===== src/rtl/ddr3_phy_pkg.sv =====
// Shared types and constants for the DDR3 PHY write-data launch path.
package ddr3_phy_pkg;

  typedef enum logic [2:0] {
    ST_IDLE  = 3'd0,
    ST_PRE   = 3'd1,
    ST_DATA0 = 3'd2,
    ST_DATA1 = 3'd3,
    ST_DATA2 = 3'd4,
    ST_DATA3 = 3'd5,
    ST_POST  = 3'd6
  } wr_state_t;

  localparam int BL8_CYCLES  = 4;
  localparam int WR_LAT_MIN  = 2;
  localparam int WR_LAT_MAX  = 15;
  localparam int SCHED_DEPTH = WR_LAT_MAX + 1;

  localparam logic IDLE_OEN  = 1'b1;
  localparam logic IDLE_DATA = 1'b0;

  function automatic logic is_data(input wr_state_t s);
    return (s == ST_DATA0) || (s == ST_DATA1) || (s == ST_DATA2) || (s == ST_DATA3);
  endfunction

  // Position of the beat being accepted while the FSM drives state s.
  function automatic logic [1:0] beat_slot(input wr_state_t s);
    case (s)
      ST_DATA0: return 2'd1;
      ST_DATA1: return 2'd2;
      ST_DATA2: return 2'd3;
      default:  return 2'd0;
    endcase
  endfunction

endpackage


===== src/rtl/ddr3_wr_sched_sr.sv =====
// Write-request scheduler: a shift register of sampled WRITE commands that flags
// when a preamble or a first data beat must be launched for the configured latency.
module ddr3_wr_sched_sr
  import ddr3_phy_pkg::*;
(
  input  logic       clk_x1,
  input  logic       reset,
  input  logic       i_req,
  input  logic [3:0] i_cfg_wr_lat,
  output logic       o_pre_due,
  output logic       o_start_due,
  output logic       o_pend_next
);

  logic [SCHED_DEPTH-1:0] r_sr;
  logic [SCHED_DEPTH-1:0] w_pre_sel;
  logic [SCHED_DEPTH-1:0] w_start_sel;
  logic [SCHED_DEPTH-1:0] w_pend_mask;
  logic [4:0]             w_lat;

  assign w_lat = {1'b0, i_cfg_wr_lat};

  // Bit k holds a request sampled k+1 edges ago; taps are one-hot selects on the latency.
  generate
    for (genvar gi = 0; gi < SCHED_DEPTH; gi++) begin : g_tap
      assign w_pre_sel[gi]   = (w_lat == 5'(gi + WR_LAT_MIN));
      assign w_pend_mask[gi] = (w_lat >= 5'(gi + WR_LAT_MIN));
      if (gi + 1 >= WR_LAT_MIN) begin : g_start
        assign w_start_sel[gi] = (w_lat == 5'(gi + 1));
      end else begin : g_nostart
        assign w_start_sel[gi] = 1'b0;
      end
    end
  endgenerate

  always_ff @(posedge clk_x1) begin
    if (reset) begin
      r_sr <= '0;
    end else begin
      r_sr <= {r_sr[SCHED_DEPTH-2:0], i_req};
    end
  end

  assign o_pre_due   = |(r_sr & w_pre_sel);
  assign o_start_due = |(r_sr & w_start_sel);
  assign o_pend_next = |(r_sr & w_pend_mask);

endmodule


===== src/rtl/ddr3_wr_dq_launch.sv =====
// DDR3 write-data launch: turns WRITE commands plus a beat stream into DQ/DQS/DM IOB drive.
// Optional DM drive from s_mask is enabled by defining DDR3_WR_DM_EN.
module ddr3_wr_dq_launch
  import ddr3_phy_pkg::*;
#(
  parameter int DQ_WIDTH = 16,
  parameter int DM_WIDTH = DQ_WIDTH / 8
) (
  input  logic                  clk_x1,
  input  logic                  reset,
  input  logic [3:0]            i_cfg_wr_lat,
  input  logic                  i_wr_req,
  input  logic                  i_s_valid,
  output logic                  o_s_ready,
  input  logic                  i_s_last,
  input  logic [2*DQ_WIDTH-1:0] i_s_data,
  input  logic [2*DM_WIDTH-1:0] i_s_mask,
  output logic                  o_dq_oen,
  output logic [DQ_WIDTH-1:0]   o_dq_d0,
  output logic [DQ_WIDTH-1:0]   o_dq_d1,
  output logic                  o_dqs_oen,
  output logic [DM_WIDTH-1:0]   o_dqs_d0,
  output logic [DM_WIDTH-1:0]   o_dqs_d1,
  output logic [DM_WIDTH-1:0]   o_dm_d0,
  output logic [DM_WIDTH-1:0]   o_dm_d1,
  output logic                  o_busy,
  input  logic                  i_err_clr,
  output logic                  o_err_underrun,
  output logic                  o_err_last,
  output logic                  o_err_collide
);

  wr_state_t             r_state, w_state_next;
  logic                  r_armed, w_armed_next;
  logic                  r_s_ready, r_busy;
  logic                  r_dq_oen, r_dqs_oen;
  logic [DQ_WIDTH-1:0]   r_dq_d0, r_dq_d1;
  logic [DM_WIDTH-1:0]   r_dqs_d0;
  logic                  r_err_underrun, r_err_last, r_err_collide;

  logic w_lat_ok, w_req_acc, w_req_bad;
  logic w_pre_due, w_start_due, w_start_ok, w_pend_next;
  logic w_col_pre, w_col_start;
  logic w_ready_next, w_busy_next;
  logic w_last_pos, w_set_underrun, w_set_last, w_set_collide;

  assign w_lat_ok  = (i_cfg_wr_lat >= 4'(WR_LAT_MIN));
  assign w_req_acc = i_wr_req && w_lat_ok;
  assign w_req_bad = i_wr_req && !w_lat_ok;

  ddr3_wr_sched_sr u_sched (
    .clk_x1      (clk_x1),
    .reset       (reset),
    .i_req       (w_req_acc),
    .i_cfg_wr_lat(i_cfg_wr_lat),
    .o_pre_due   (w_pre_due),
    .o_start_due (w_start_due),
    .o_pend_next (w_pend_next)
  );

  // r_armed marks a scheduled start whose preamble (or seamless slot) was granted;
  // starts of dropped requests arrive unarmed and are ignored.
  assign w_start_ok = w_start_due && r_armed;

  always_comb begin
    w_state_next = r_state;
    w_armed_next = r_armed;
    w_col_pre    = 1'b0;
    w_col_start  = 1'b0;
    case (r_state)
      ST_IDLE: begin
        if (w_pre_due) begin
          w_state_next = ST_PRE;
          w_armed_next = 1'b1;
        end
      end
      ST_PRE: begin
        w_col_pre    = w_pre_due;
        w_armed_next = 1'b0;
        w_state_next = w_start_ok ? ST_DATA0 : ST_IDLE;
      end
      ST_DATA0: begin
        w_state_next = ST_DATA1;
        w_col_pre    = w_pre_due;
        w_col_start  = w_start_due;
      end
      ST_DATA1: begin
        w_state_next = ST_DATA2;
        w_col_pre    = w_pre_due;
        w_col_start  = w_start_due;
      end
      ST_DATA2: begin
        // A preamble due now belongs to a request exactly one burst behind: chain it.
        w_state_next = ST_DATA3;
        w_col_start  = w_start_due;
        if (w_pre_due) w_armed_next = 1'b1;
      end
      ST_DATA3: begin
        w_col_pre = w_pre_due;
        if (w_start_ok) begin
          w_state_next = ST_DATA0;
          w_armed_next = 1'b0;
        end else begin
          w_state_next = ST_POST;
        end
      end
      ST_POST: begin
        if (w_pre_due) begin
          w_state_next = ST_PRE;
          w_armed_next = 1'b1;
        end else begin
          w_state_next = ST_IDLE;
        end
      end
      default: begin
        w_state_next = ST_IDLE;
        w_armed_next = 1'b0;
      end
    endcase
  end

  assign w_ready_next = (w_state_next == ST_PRE) || (w_state_next == ST_DATA0) ||
                        (w_state_next == ST_DATA1) || (w_state_next == ST_DATA2) ||
                        ((w_state_next == ST_DATA3) && w_armed_next);
  assign w_busy_next  = w_req_acc || w_pend_next || (w_state_next != ST_IDLE);

  assign w_last_pos     = (beat_slot(r_state) == 2'(BL8_CYCLES - 1));
  assign w_set_underrun = r_s_ready && !i_s_valid;
  assign w_set_last     = r_s_ready && i_s_valid && (i_s_last != w_last_pos);
  assign w_set_collide  = w_col_pre || w_col_start || w_req_bad;

  always_ff @(posedge clk_x1) begin
    if (reset) begin
      r_state        <= ST_IDLE;
      r_armed        <= 1'b0;
      r_s_ready      <= 1'b0;
      r_busy         <= 1'b0;
      r_dq_oen       <= IDLE_OEN;
      r_dqs_oen      <= IDLE_OEN;
      r_dq_d0        <= {DQ_WIDTH{IDLE_DATA}};
      r_dq_d1        <= {DQ_WIDTH{IDLE_DATA}};
      r_dqs_d0       <= {DM_WIDTH{IDLE_DATA}};
      r_err_underrun <= 1'b0;
      r_err_last     <= 1'b0;
      r_err_collide  <= 1'b0;
    end else begin
      r_state        <= w_state_next;
      r_armed        <= w_armed_next;
      r_s_ready      <= w_ready_next;
      r_busy         <= w_busy_next;
      r_dq_oen       <= ~is_data(w_state_next);
      r_dqs_oen      <= (w_state_next == ST_IDLE);
      r_dqs_d0       <= {DM_WIDTH{is_data(w_state_next)}};
      if (r_s_ready && i_s_valid) begin
        r_dq_d0 <= i_s_data[DQ_WIDTH-1:0];
        r_dq_d1 <= i_s_data[2*DQ_WIDTH-1:DQ_WIDTH];
      end else begin
        r_dq_d0 <= {DQ_WIDTH{IDLE_DATA}};
        r_dq_d1 <= {DQ_WIDTH{IDLE_DATA}};
      end
      r_err_underrun <= (r_err_underrun && !i_err_clr) || w_set_underrun;
      r_err_last     <= (r_err_last && !i_err_clr) || w_set_last;
      r_err_collide  <= (r_err_collide && !i_err_clr) || w_set_collide;
    end
  end

`ifdef DDR3_WR_DM_EN
  logic [DM_WIDTH-1:0] r_dm_d0, r_dm_d1;

  // Underrun slots are fully masked so the DRAM keeps the old bytes.
  always_ff @(posedge clk_x1) begin
    if (reset) begin
      r_dm_d0 <= {DM_WIDTH{IDLE_DATA}};
      r_dm_d1 <= {DM_WIDTH{IDLE_DATA}};
    end else if (r_s_ready) begin
      if (i_s_valid) begin
        r_dm_d0 <= i_s_mask[DM_WIDTH-1:0];
        r_dm_d1 <= i_s_mask[2*DM_WIDTH-1:DM_WIDTH];
      end else begin
        r_dm_d0 <= '1;
        r_dm_d1 <= '1;
      end
    end else begin
      r_dm_d0 <= {DM_WIDTH{IDLE_DATA}};
      r_dm_d1 <= {DM_WIDTH{IDLE_DATA}};
    end
  end

  assign o_dm_d0 = r_dm_d0;
  assign o_dm_d1 = r_dm_d1;
`else
  logic w_unused_mask;
  assign w_unused_mask = ^i_s_mask;
  assign o_dm_d0       = {DM_WIDTH{IDLE_DATA}};
  assign o_dm_d1       = {DM_WIDTH{IDLE_DATA}};
`endif

  assign o_s_ready      = r_s_ready;
  assign o_busy         = r_busy;
  assign o_dq_oen       = r_dq_oen;
  assign o_dq_d0        = r_dq_d0;
  assign o_dq_d1        = r_dq_d1;
  assign o_dqs_oen      = r_dqs_oen;
  assign o_dqs_d0       = r_dqs_d0;
  assign o_dqs_d1       = {DM_WIDTH{IDLE_DATA}};
  assign o_err_underrun = r_err_underrun;
  assign o_err_last     = r_err_last;
  assign o_err_collide  = r_err_collide;

endmodule


===== config.mk =====
export PLATFORM = asap7
export DESIGN_NAME = ddr3_wr_dq_launch
export DESIGN_NICKNAME = d
export VERILOG_FILES = /design/src/rtl/ddr3_phy_pkg.sv /design/src/rtl/ddr3_wr_sched_sr.sv /design/src/rtl/ddr3_wr_dq_launch.sv
export SDC_FILE = /design/constraint.sdc
export NUM_CORES = 1
export LEC_CHECK = 0
export BUFFER_PORTS_ARGS = -buffer_cell BUFx3_ASAP7_75t_R
export CAP_MARGIN = 10
export CORE_UTILIZATION = 50
export CORNER = TC
export DETAILED_ROUTE_END_ITERATION = 10
export PLACE_DENSITY_LB_ADDON = 0.08
export SETUP_SLACK_MARGIN = 2.0
export SLEW_MARGIN = 10
export SYNTH_ARGS = -nofsm -noshare
export SYNTH_HDL_FRONTEND = slang
export SYNTH_SLANG_ARGS = --single-unit

===== constraint.sdc =====
# times in ps, capacitances in fF
create_clock -name clk_x1 -period 317 [get_ports clk_x1]
set_input_delay 47.55 -clock clk_x1 [delete_from_list [all_inputs] [get_ports clk_x1]]
set_output_delay 47.55 -clock clk_x1 [all_outputs]
set_load 10 [all_outputs]

* Word-level counts from Yosys, hierarchy flattened *
Index checks and enable logic that the tools add are counted.

word-level totals
  bits in registers = 60
  input bits = 46
  output and inout port bits = 47
  logic and storage cells = 111

operators by class
  $lt $le $gt $ge = 17
  equal/unequal tests = 27
  mux-type cells = 11
  bitwise operators = 5
  reduce and logical (&&, ||, !) cells = 38

operators by type and width
  operator                                                                number
  16-bit OR reduction                                                     3
  4-bit == test (second input constant)                                   8
  4-bit >= comparator (second input constant)                             8
  3-bit one-hot mux with 7 select lines                                   1
  16-bit by 14-bit AND with 16-bit output                                 1
  16-bit by 15-bit AND with 16-bit output                                 1
  16-bit AND                                                              1
  4-bit by 3-bit == test with 1-bit output (second input constant)        4
  4-bit by 3-bit >= comparator with 1-bit output (second input constant)  4
  3-bit == test (second input constant)                                   5
  1-bit logical OR                                                        14
  3-bit by 2-bit == test with 1-bit output (second input constant)        4
  4-bit by 2-bit >= comparator with 1-bit output (second input constant)  3
  4-bit by 5-bit >= comparator with 1-bit output (second input constant)  2
  1-bit logical AND                                                       10
  4-bit by 2-bit == test with 1-bit output (second input constant)        2
  3-bit by 1-bit == test with 1-bit output (second input constant)        2
  3-bit logical NOT                                                       2
  3-bit 2-to-1 mux                                                        2
  2-bit one-hot mux with 3 select lines                                   1
  3-bit OR reduction                                                      2
  1-bit 2-to-1 mux                                                        5
  2-bit OR reduction                                                      2
  4-bit OR reduction                                                      1
  7 further kinds                                                         10

* Depth between registers and ports, before layout *
  depth in word-level cells = 11
  gate-level depth with buffers = 9
  mapped depth without buffers = 7

* Cells and area by module *
From an unflattened synthesis, not the netlist that was laid out.

unflattened totals
  cells, all modules = 293
  area total of the unflattened synthesis = 37.281 um^2

by module, submodules not included
  module             instances  cells each  area each (um^2)  sequential area each (um^2)
  ddr3_wr_dq_launch  1          180         23.649            12.830
  ddr3_wr_sched_sr   1          113         13.632            4.374

* Worst setup path before layout *
OpenSTA, ideal clock, no wires.

  kind = in2reg
  start point = in i_cfg_wr_lat[2]
  end point = reg r_s_ready (netlist: o_s_ready)
  library setup time = 21.5 ps
  arrival = 248.7 ps
  data required time = 295.5 ps
  slack = 46.8 ps
  stages = 8
  buffers on the path = 2
  cell sequence = BUFx3 BUFx4f OR3x1 AO21x1 AND3x1 AO21x1 OA211x2 OAI21x1

on the way
  longest elaborated chain between the ends = 11
  elaborated cells on any way between the ends = 37
  classes of those cells = eq/ne: 19; mux: 8; bitwise: 2; reduce/logical: 8

RTL lines
  what                                                                                                  line                                               source
  start: declaration                                                                                    ddr3_wr_dq_launch.sv:11                            input logic [3:0] i_cfg_wr_lat,
  4-bit by 2-bit == test with 1-bit output (tied with other cells)                                      ddr3_wr_sched_sr.sv:26, ddr3_wr_sched_sr.sv:29
  16-bit by 15-bit AND with 16-bit output                                                               ddr3_wr_sched_sr.sv:45                             assign o_start_due = |(r_sr & w_start_sel);
  16-bit OR reduction                                                                                   ddr3_wr_sched_sr.sv:45
  1-bit logical AND                                                                                     ddr3_wr_dq_launch.sv:63                            assign w_start_ok = w_start_due && r_armed;
  2-bit 2-to-1 mux or 3-bit 2-to-1 mux (tied branches)                                                  ddr3_wr_dq_launch.sv:80, ddr3_wr_dq_launch.sv:100
  3-bit one-hot mux with 7 select lines                                                                 ddr3_wr_dq_launch.sv:70                            case (r_state)
  3-bit by 1-bit == test with 1-bit output or 3-bit by 2-bit == test with 1-bit output (tied branches)  ddr3_wr_dq_launch.sv:122                           assign w_ready_next = (w_state_next == ST_PRE) || (w_state_next == ST_DATA0) ||
  1-bit logical OR (2 in series)                                                                        ddr3_wr_dq_launch.sv:122
  1-bit logical OR                                                                                      ddr3_wr_dq_launch.sv:123                           (w_state_next == ST_DATA1) || (w_state_next == ST_DATA2) ||
  1-bit logical OR (*)                                                                                  ddr3_wr_dq_launch.sv:123
  end signal: assignment                                                                                ddr3_wr_dq_launch.sv:149                           r_s_ready <= w_ready_next;
  end: declaration                                                                                      ddr3_wr_dq_launch.sv:35                            logic r_s_ready, r_busy;

Every way passes the cells marked *; elsewhere a longest branch is shown, timed or not.
A chain may end at the register's enable or synchronous reset.

* Worst setup path after layout *
  start point = reg u_sched.r_sr[5]
  end point = reg r_armed

on the way
  longest elaborated chain between the ends = 5
  elaborated cells on any way between the ends = 8
  classes of those cells = mux: 3; bitwise: 2; reduce/logical: 3

RTL lines
  what                                       line                      source
  start: declaration                         ddr3_wr_sched_sr.sv:15    logic [SCHED_DEPTH-1:0] r_sr;
  start signal: assignment                   ddr3_wr_sched_sr.sv:40    r_sr <= {r_sr[SCHED_DEPTH-2:0], i_req};
  16-bit by 15-bit AND with 16-bit output    ddr3_wr_sched_sr.sv:45
  16-bit OR reduction                        ddr3_wr_sched_sr.sv:45
  1-bit logical AND                          ddr3_wr_dq_launch.sv:63
  1-bit 2-to-1 mux                           ddr3_wr_dq_launch.sv:100  if (w_start_ok) begin
  1-bit one-hot mux with 3 select lines (*)  ddr3_wr_dq_launch.sv:70
  end signal: assignment                     ddr3_wr_dq_launch.sv:148  r_armed <= w_armed_next;
  end: declaration                           ddr3_wr_dq_launch.sv:34   logic r_armed, w_armed_next;

Marked as above.

==> metrics.sh <==
DIEAREA_UM2=112.0
DRT_PRE_ANTENNA_ITERS=2
SYNTH_CELL_TYPES=33
POWER_PER_CELL_AREA_mW_PER_MM2=9396
POST_SYNTH_INST_COUNT=294
WORSTPATHARRIVAL_PS=345
TIMING.MAX_CAP.VIOLATIONS=0
GRT_SETUP_UNREPAIRED='no'
NUM_CTS_BUFFERS=9
IO-PIN-COUNT=93
SYNTH_AREA_LEADER_CELL='DFFHQNx1'
MIN_TO='o_err_underrun$_SDFF_PP0_'
HOLD_PATH_DEPTH=3
FINALHOLDVIOLCOUNT=0
GLOBAL_ROUTE.USAGE.TOTAL_PCT=7.980
SYN-CELL-AREA_UM2=36.86
PATH_DELAY_FAMILY='compound AO/OA/AOI/OAI gates'
CLOCK_ROOT_BUFFER='BUFx2'
FIN_WORST_HOLD_SLACK_PS=4.887
HOLD_START='i_err_clr'
POST_SYNTH_TOP_AREA_SHARE_PCT=46.68
POST_SYNTH_MAIN_AREA_CONTRIBUTORS='DFFHQNx1, AND2x2, INVx1'
VERTICAL_DIE_DIMENSION_UM=10.59
ANTENNADIODECOUNT=0
FINALCRITICALPERIOD_PS=286.4
REG2REG_PATH_DEPTH=7
TIMING.SLEW.HEADROOM_PCT=74.44
GLOBAL_ROUTE_WIRE_LENGTH_BEFORE_REPAIR_MM=1.145
MIN_PERIOD_OVER_PERIOD_PCT=90.34
PATH_COMMON_CELL='OAI21x1'
FINAL.FILL_COUNT=400
WORST-SLEW-PIN-TRANSITION_PS=81.78
FP.DIEW_UM=10.59
REG2REG_FROM='u_sched.r_sr[5]$_SDFF_PP0_'
PLACE_CONGESTION=0.5218
IO_BUFFERS=82
CTS-ROOT-TO-SINK-BUFFERS=2
SETUP_VIOLATIONS=0
MAX_STAGE_DELAY_PS=75
CLOCK_TRANSITION_AT_THE_REGISTER_CLOCK_PINS_ON_THE_WORST_SETUP_AND_HOLD_PATHS_AFTER_CTS_PS=32
WL_PER_CELL_UM=1.472
DRCVIOLATIONCOUNT=0
WORST-PATH-BUF-INV=0
TRITONCTS='done'
FINALNETCOUNT=458
LAYOUT-AREA-OVERHEAD-VS-SYNTH_PCT=33.90
STDCELL_AREA_UM2=49.35
DRT_FIRST_ITER_VIOLATIONS=93
WORST-SETUP-PATH-TYPE='reg -> reg'
SETUP_TNS_PS=0
TIMING.FINAL.MAX_SLEW_VIOLATIONS=0
PLACEMENT.CELL_AREA_UM2=45.05
MULTIINPUTGATEAREA_UM2=15.54
DP_HPWL_UM=513.9
OVERALL_VIA_COUNT_FROM_DETAIL_ROUTE=2743
TOTAL_POWER_DRAW_mW=0.4637
HP-CLASS='in -> reg'
CLOCK_SKEW_PS=6.560
CP.REQUIRED_PS=375
START_UTIL_PCT=51.61
TOTAL_LEAKAGE_POWER_nW=50.06
STATUS='finished, final reports clean'
SYN_AVG_CELL_AREA_UM2=0.1254
VDD_IR_DROP_MAX_V=0.003644
SETUP.WORST_PATH.START_CLASS='flip-flop'
SEQ_AREA_FRAC_SYNTH_PCT=46.68
TIMING.RR.END='r_armed$_SDFF_PP0_'
ROW_COUNT=31
SINKS_ON_CLOCK_NET=59
ANT_NETS=0
GRT_REMAINING_OVERFLOW=0
ACHIEVABLE-FREQUENCY_MHz=3492
HTREE_LEVELS=3
CLOCK_LATENCY_AT_THE_LATER_PIN_OF_THE_WORST_SKEW_PAIR_PS=63
ROUTE.DETAILED.VIAS_PER_INST=5.727
WL_UM=705
REG2REG_SETUP_SLACK_PS=31
CTS-RESIZED-GATES=0
GRT_MAX_DEGREE=33
CRITICAL_PATH.CELL_CHAIN='NOR2x2, AO32x1, OA21x2, OR5x1, OAI21x1, OAI21x1, OA211x2'
CRIT_PATH_END_KIND='flip-flop'
CRIT_CELLS=7
REGAREA_UM2=17.20
FLOORPLAN.CORE_AREA_UM2=71.41
YOSYS_WARNINGS=1
CRIT_SLOWEST_CELL='DFFHQNx1'
FRACTION_OF_LAYOUT_INSTANCES_USING_A_DRIVE_STRENGTH_ABOVE_1_PCT=48.44
YS_FF_LATCH=59
CRITICAL_PATH.MAX_FANOUT=4
VIAS_IN_THE_FIRST_GLOBAL_ROUTE=2671
## registers in the layout (all words and copies together) (netlist names)
name / cells
r_state: 3
o_dqs_oen: 1
r_armed: 1
o_err_underrun: 1
o_dqs_d0: 1
u_sched.r_sr: 15
o_dq_d1: 16
o_err_last: 1
o_dq_d0: 16
o_s_ready: 1
o_dq_oen: 1
o_busy: 1
o_err_collide: 1
## routing by layer
metal / track usage (%) / wire length (um) / up-vias
M1: - / - / 1148
M2: 16.64 / 258 / 1371
M3: 15.28 / 316 / 168
M4: 3.302 / 80 / 56
M5: 3.964 / 49 / 0
M6: 0 / 0 / 0
M7: 0 / 0 / -
## how the worst max path moves through the flow
stage                     slack (ps)                   end                        from
final                             31    r_armed$_SDFF_PP0_  u_sched.r_sr[5]$_SDFF_PP0_
after global routing              21    r_armed$_SDFF_PP0_  u_sched.r_sr[5]$_SDFF_PP0_
after CTS                         31    r_armed$_SDFF_PP0_  u_sched.r_sr[5]$_SDFF_PP0_
after detailed placement          21  o_s_ready$_SDFF_PP0_             i_cfg_wr_lat[3]
after global placement            21  o_s_ready$_SDFF_PP0_             i_cfg_wr_lat[3]
after floorplan                   47  o_s_ready$_SDFF_PP0_             i_cfg_wr_lat[2]
## per-stage QoR
step | setup slack [ps] | util, % | std cells
after floorplan | 46.83 | - | 299
after global placement | 21.08 | 63.09 | 430
after detailed placement | 20.58 | 63.09 | 430
after CTS | 30.53 | 69.11 | 479
after global routing | 21.19 | 69.11 | 479
final | 30.63 | 69.11 | 479
## cell usage in the layout (no fill, tap or decap)
cell / n
BUFx3: 88
DFFHQNx1: 59
INVx1: 55
AND2x2: 42
BUFx2: 42
NOR2x1: 26
OR3x1: 13
AND3x1: 12
NAND2x1: 9
AO21x1: 8
AO32x1: 7
AOI21x1: 7
OA21x2: 7
OA211x2: 6
TIELOx1: 6
OAI21x1: 4
INVx3: 2
NOR2x2: 2
AO22x1: 2
OR4x1: 2
OR5x1: 2
BUFx10: 2
INVx5: 2
AND4x1: 1
AOI211x1: 1
AO31x2: 1
OAI22x1: 1
NAND2x2: 1
INVx2: 1
OA22x2: 1
XOR2x2: 1
OR2x2: 1
OA31x2: 1
BUFx24: 1
BUFx4f: 1
## what timing repair did
action,in CTS,in global routing
hold buffers,33,0
endpoints found under the hold margin,33,0
setup buffers,0,0
## cell usage after synthesis, drive strengths merged
| cell type | number |
|---|---|
| AND3 | 12 |
| OAI21 | 4 |
| XOR2 | 1 |
| OR5 | 2 |
| TIELO | 1 |
| AND4 | 1 |
| AO21 | 8 |
| OR4 | 2 |
| AOI21 | 7 |
| AND2 | 42 |
| OR2 | 1 |
| OA22 | 1 |
| DFFHQN | 59 |
| OR3 | 13 |
| AOI211 | 1 |
| AO31 | 1 |
| AO22 | 2 |
| OAI22 | 1 |
| OA31 | 1 |
| OA211 | 6 |
| OA21 | 7 |
| INV | 57 |
| NOR2 | 28 |
| NAND2 | 10 |
| BUF | 19 |
| AO32 | 7 |
## area by class of cell
type                       count  share of cell area (%)
clock buffer                  13                   3.279
clock inverter                 3                  0.5613
inverter                      57                   5.140
multi-input combinational    158                   31.49
sequential                    59                   34.86
tap                           62                   3.663
tie                            6                  0.5318
timing repair buffer         121                   20.47
## worst min-delay path, cell delays in order
cell and delay [ps]:
BUFx3 13, OA22x2 16, NOR2x1 8
## cells by family (layout without fill, tap and decap cells)
logic type             after synthesis  after routing  share of synthesized area (%)
other                                1              6                         0.1187
flip-flops                          59             59                          46.68
buffers and inverters               76            194                          11.04
XOR/XNOR                             1              1                         0.4351
AO/OA/AOI/OAI                       46             46                          14.64
AND/OR/NAND/NOR                    111            111                          27.10
## power breakdown
part | internal, mW | total, mW | leakage (nW) | switching [mW]
logic | 0.0255 | 0.0558 | 34.7 | 0.0302
clock network | 0.0967 | 0.184 | 2.41 | 0.0872
registers | 0.222 | 0.224 | 12.9 | 0.00203
total | 0.344 | 0.464 | 50.1 | 0.119
Power figures use the tool's default switching activity.
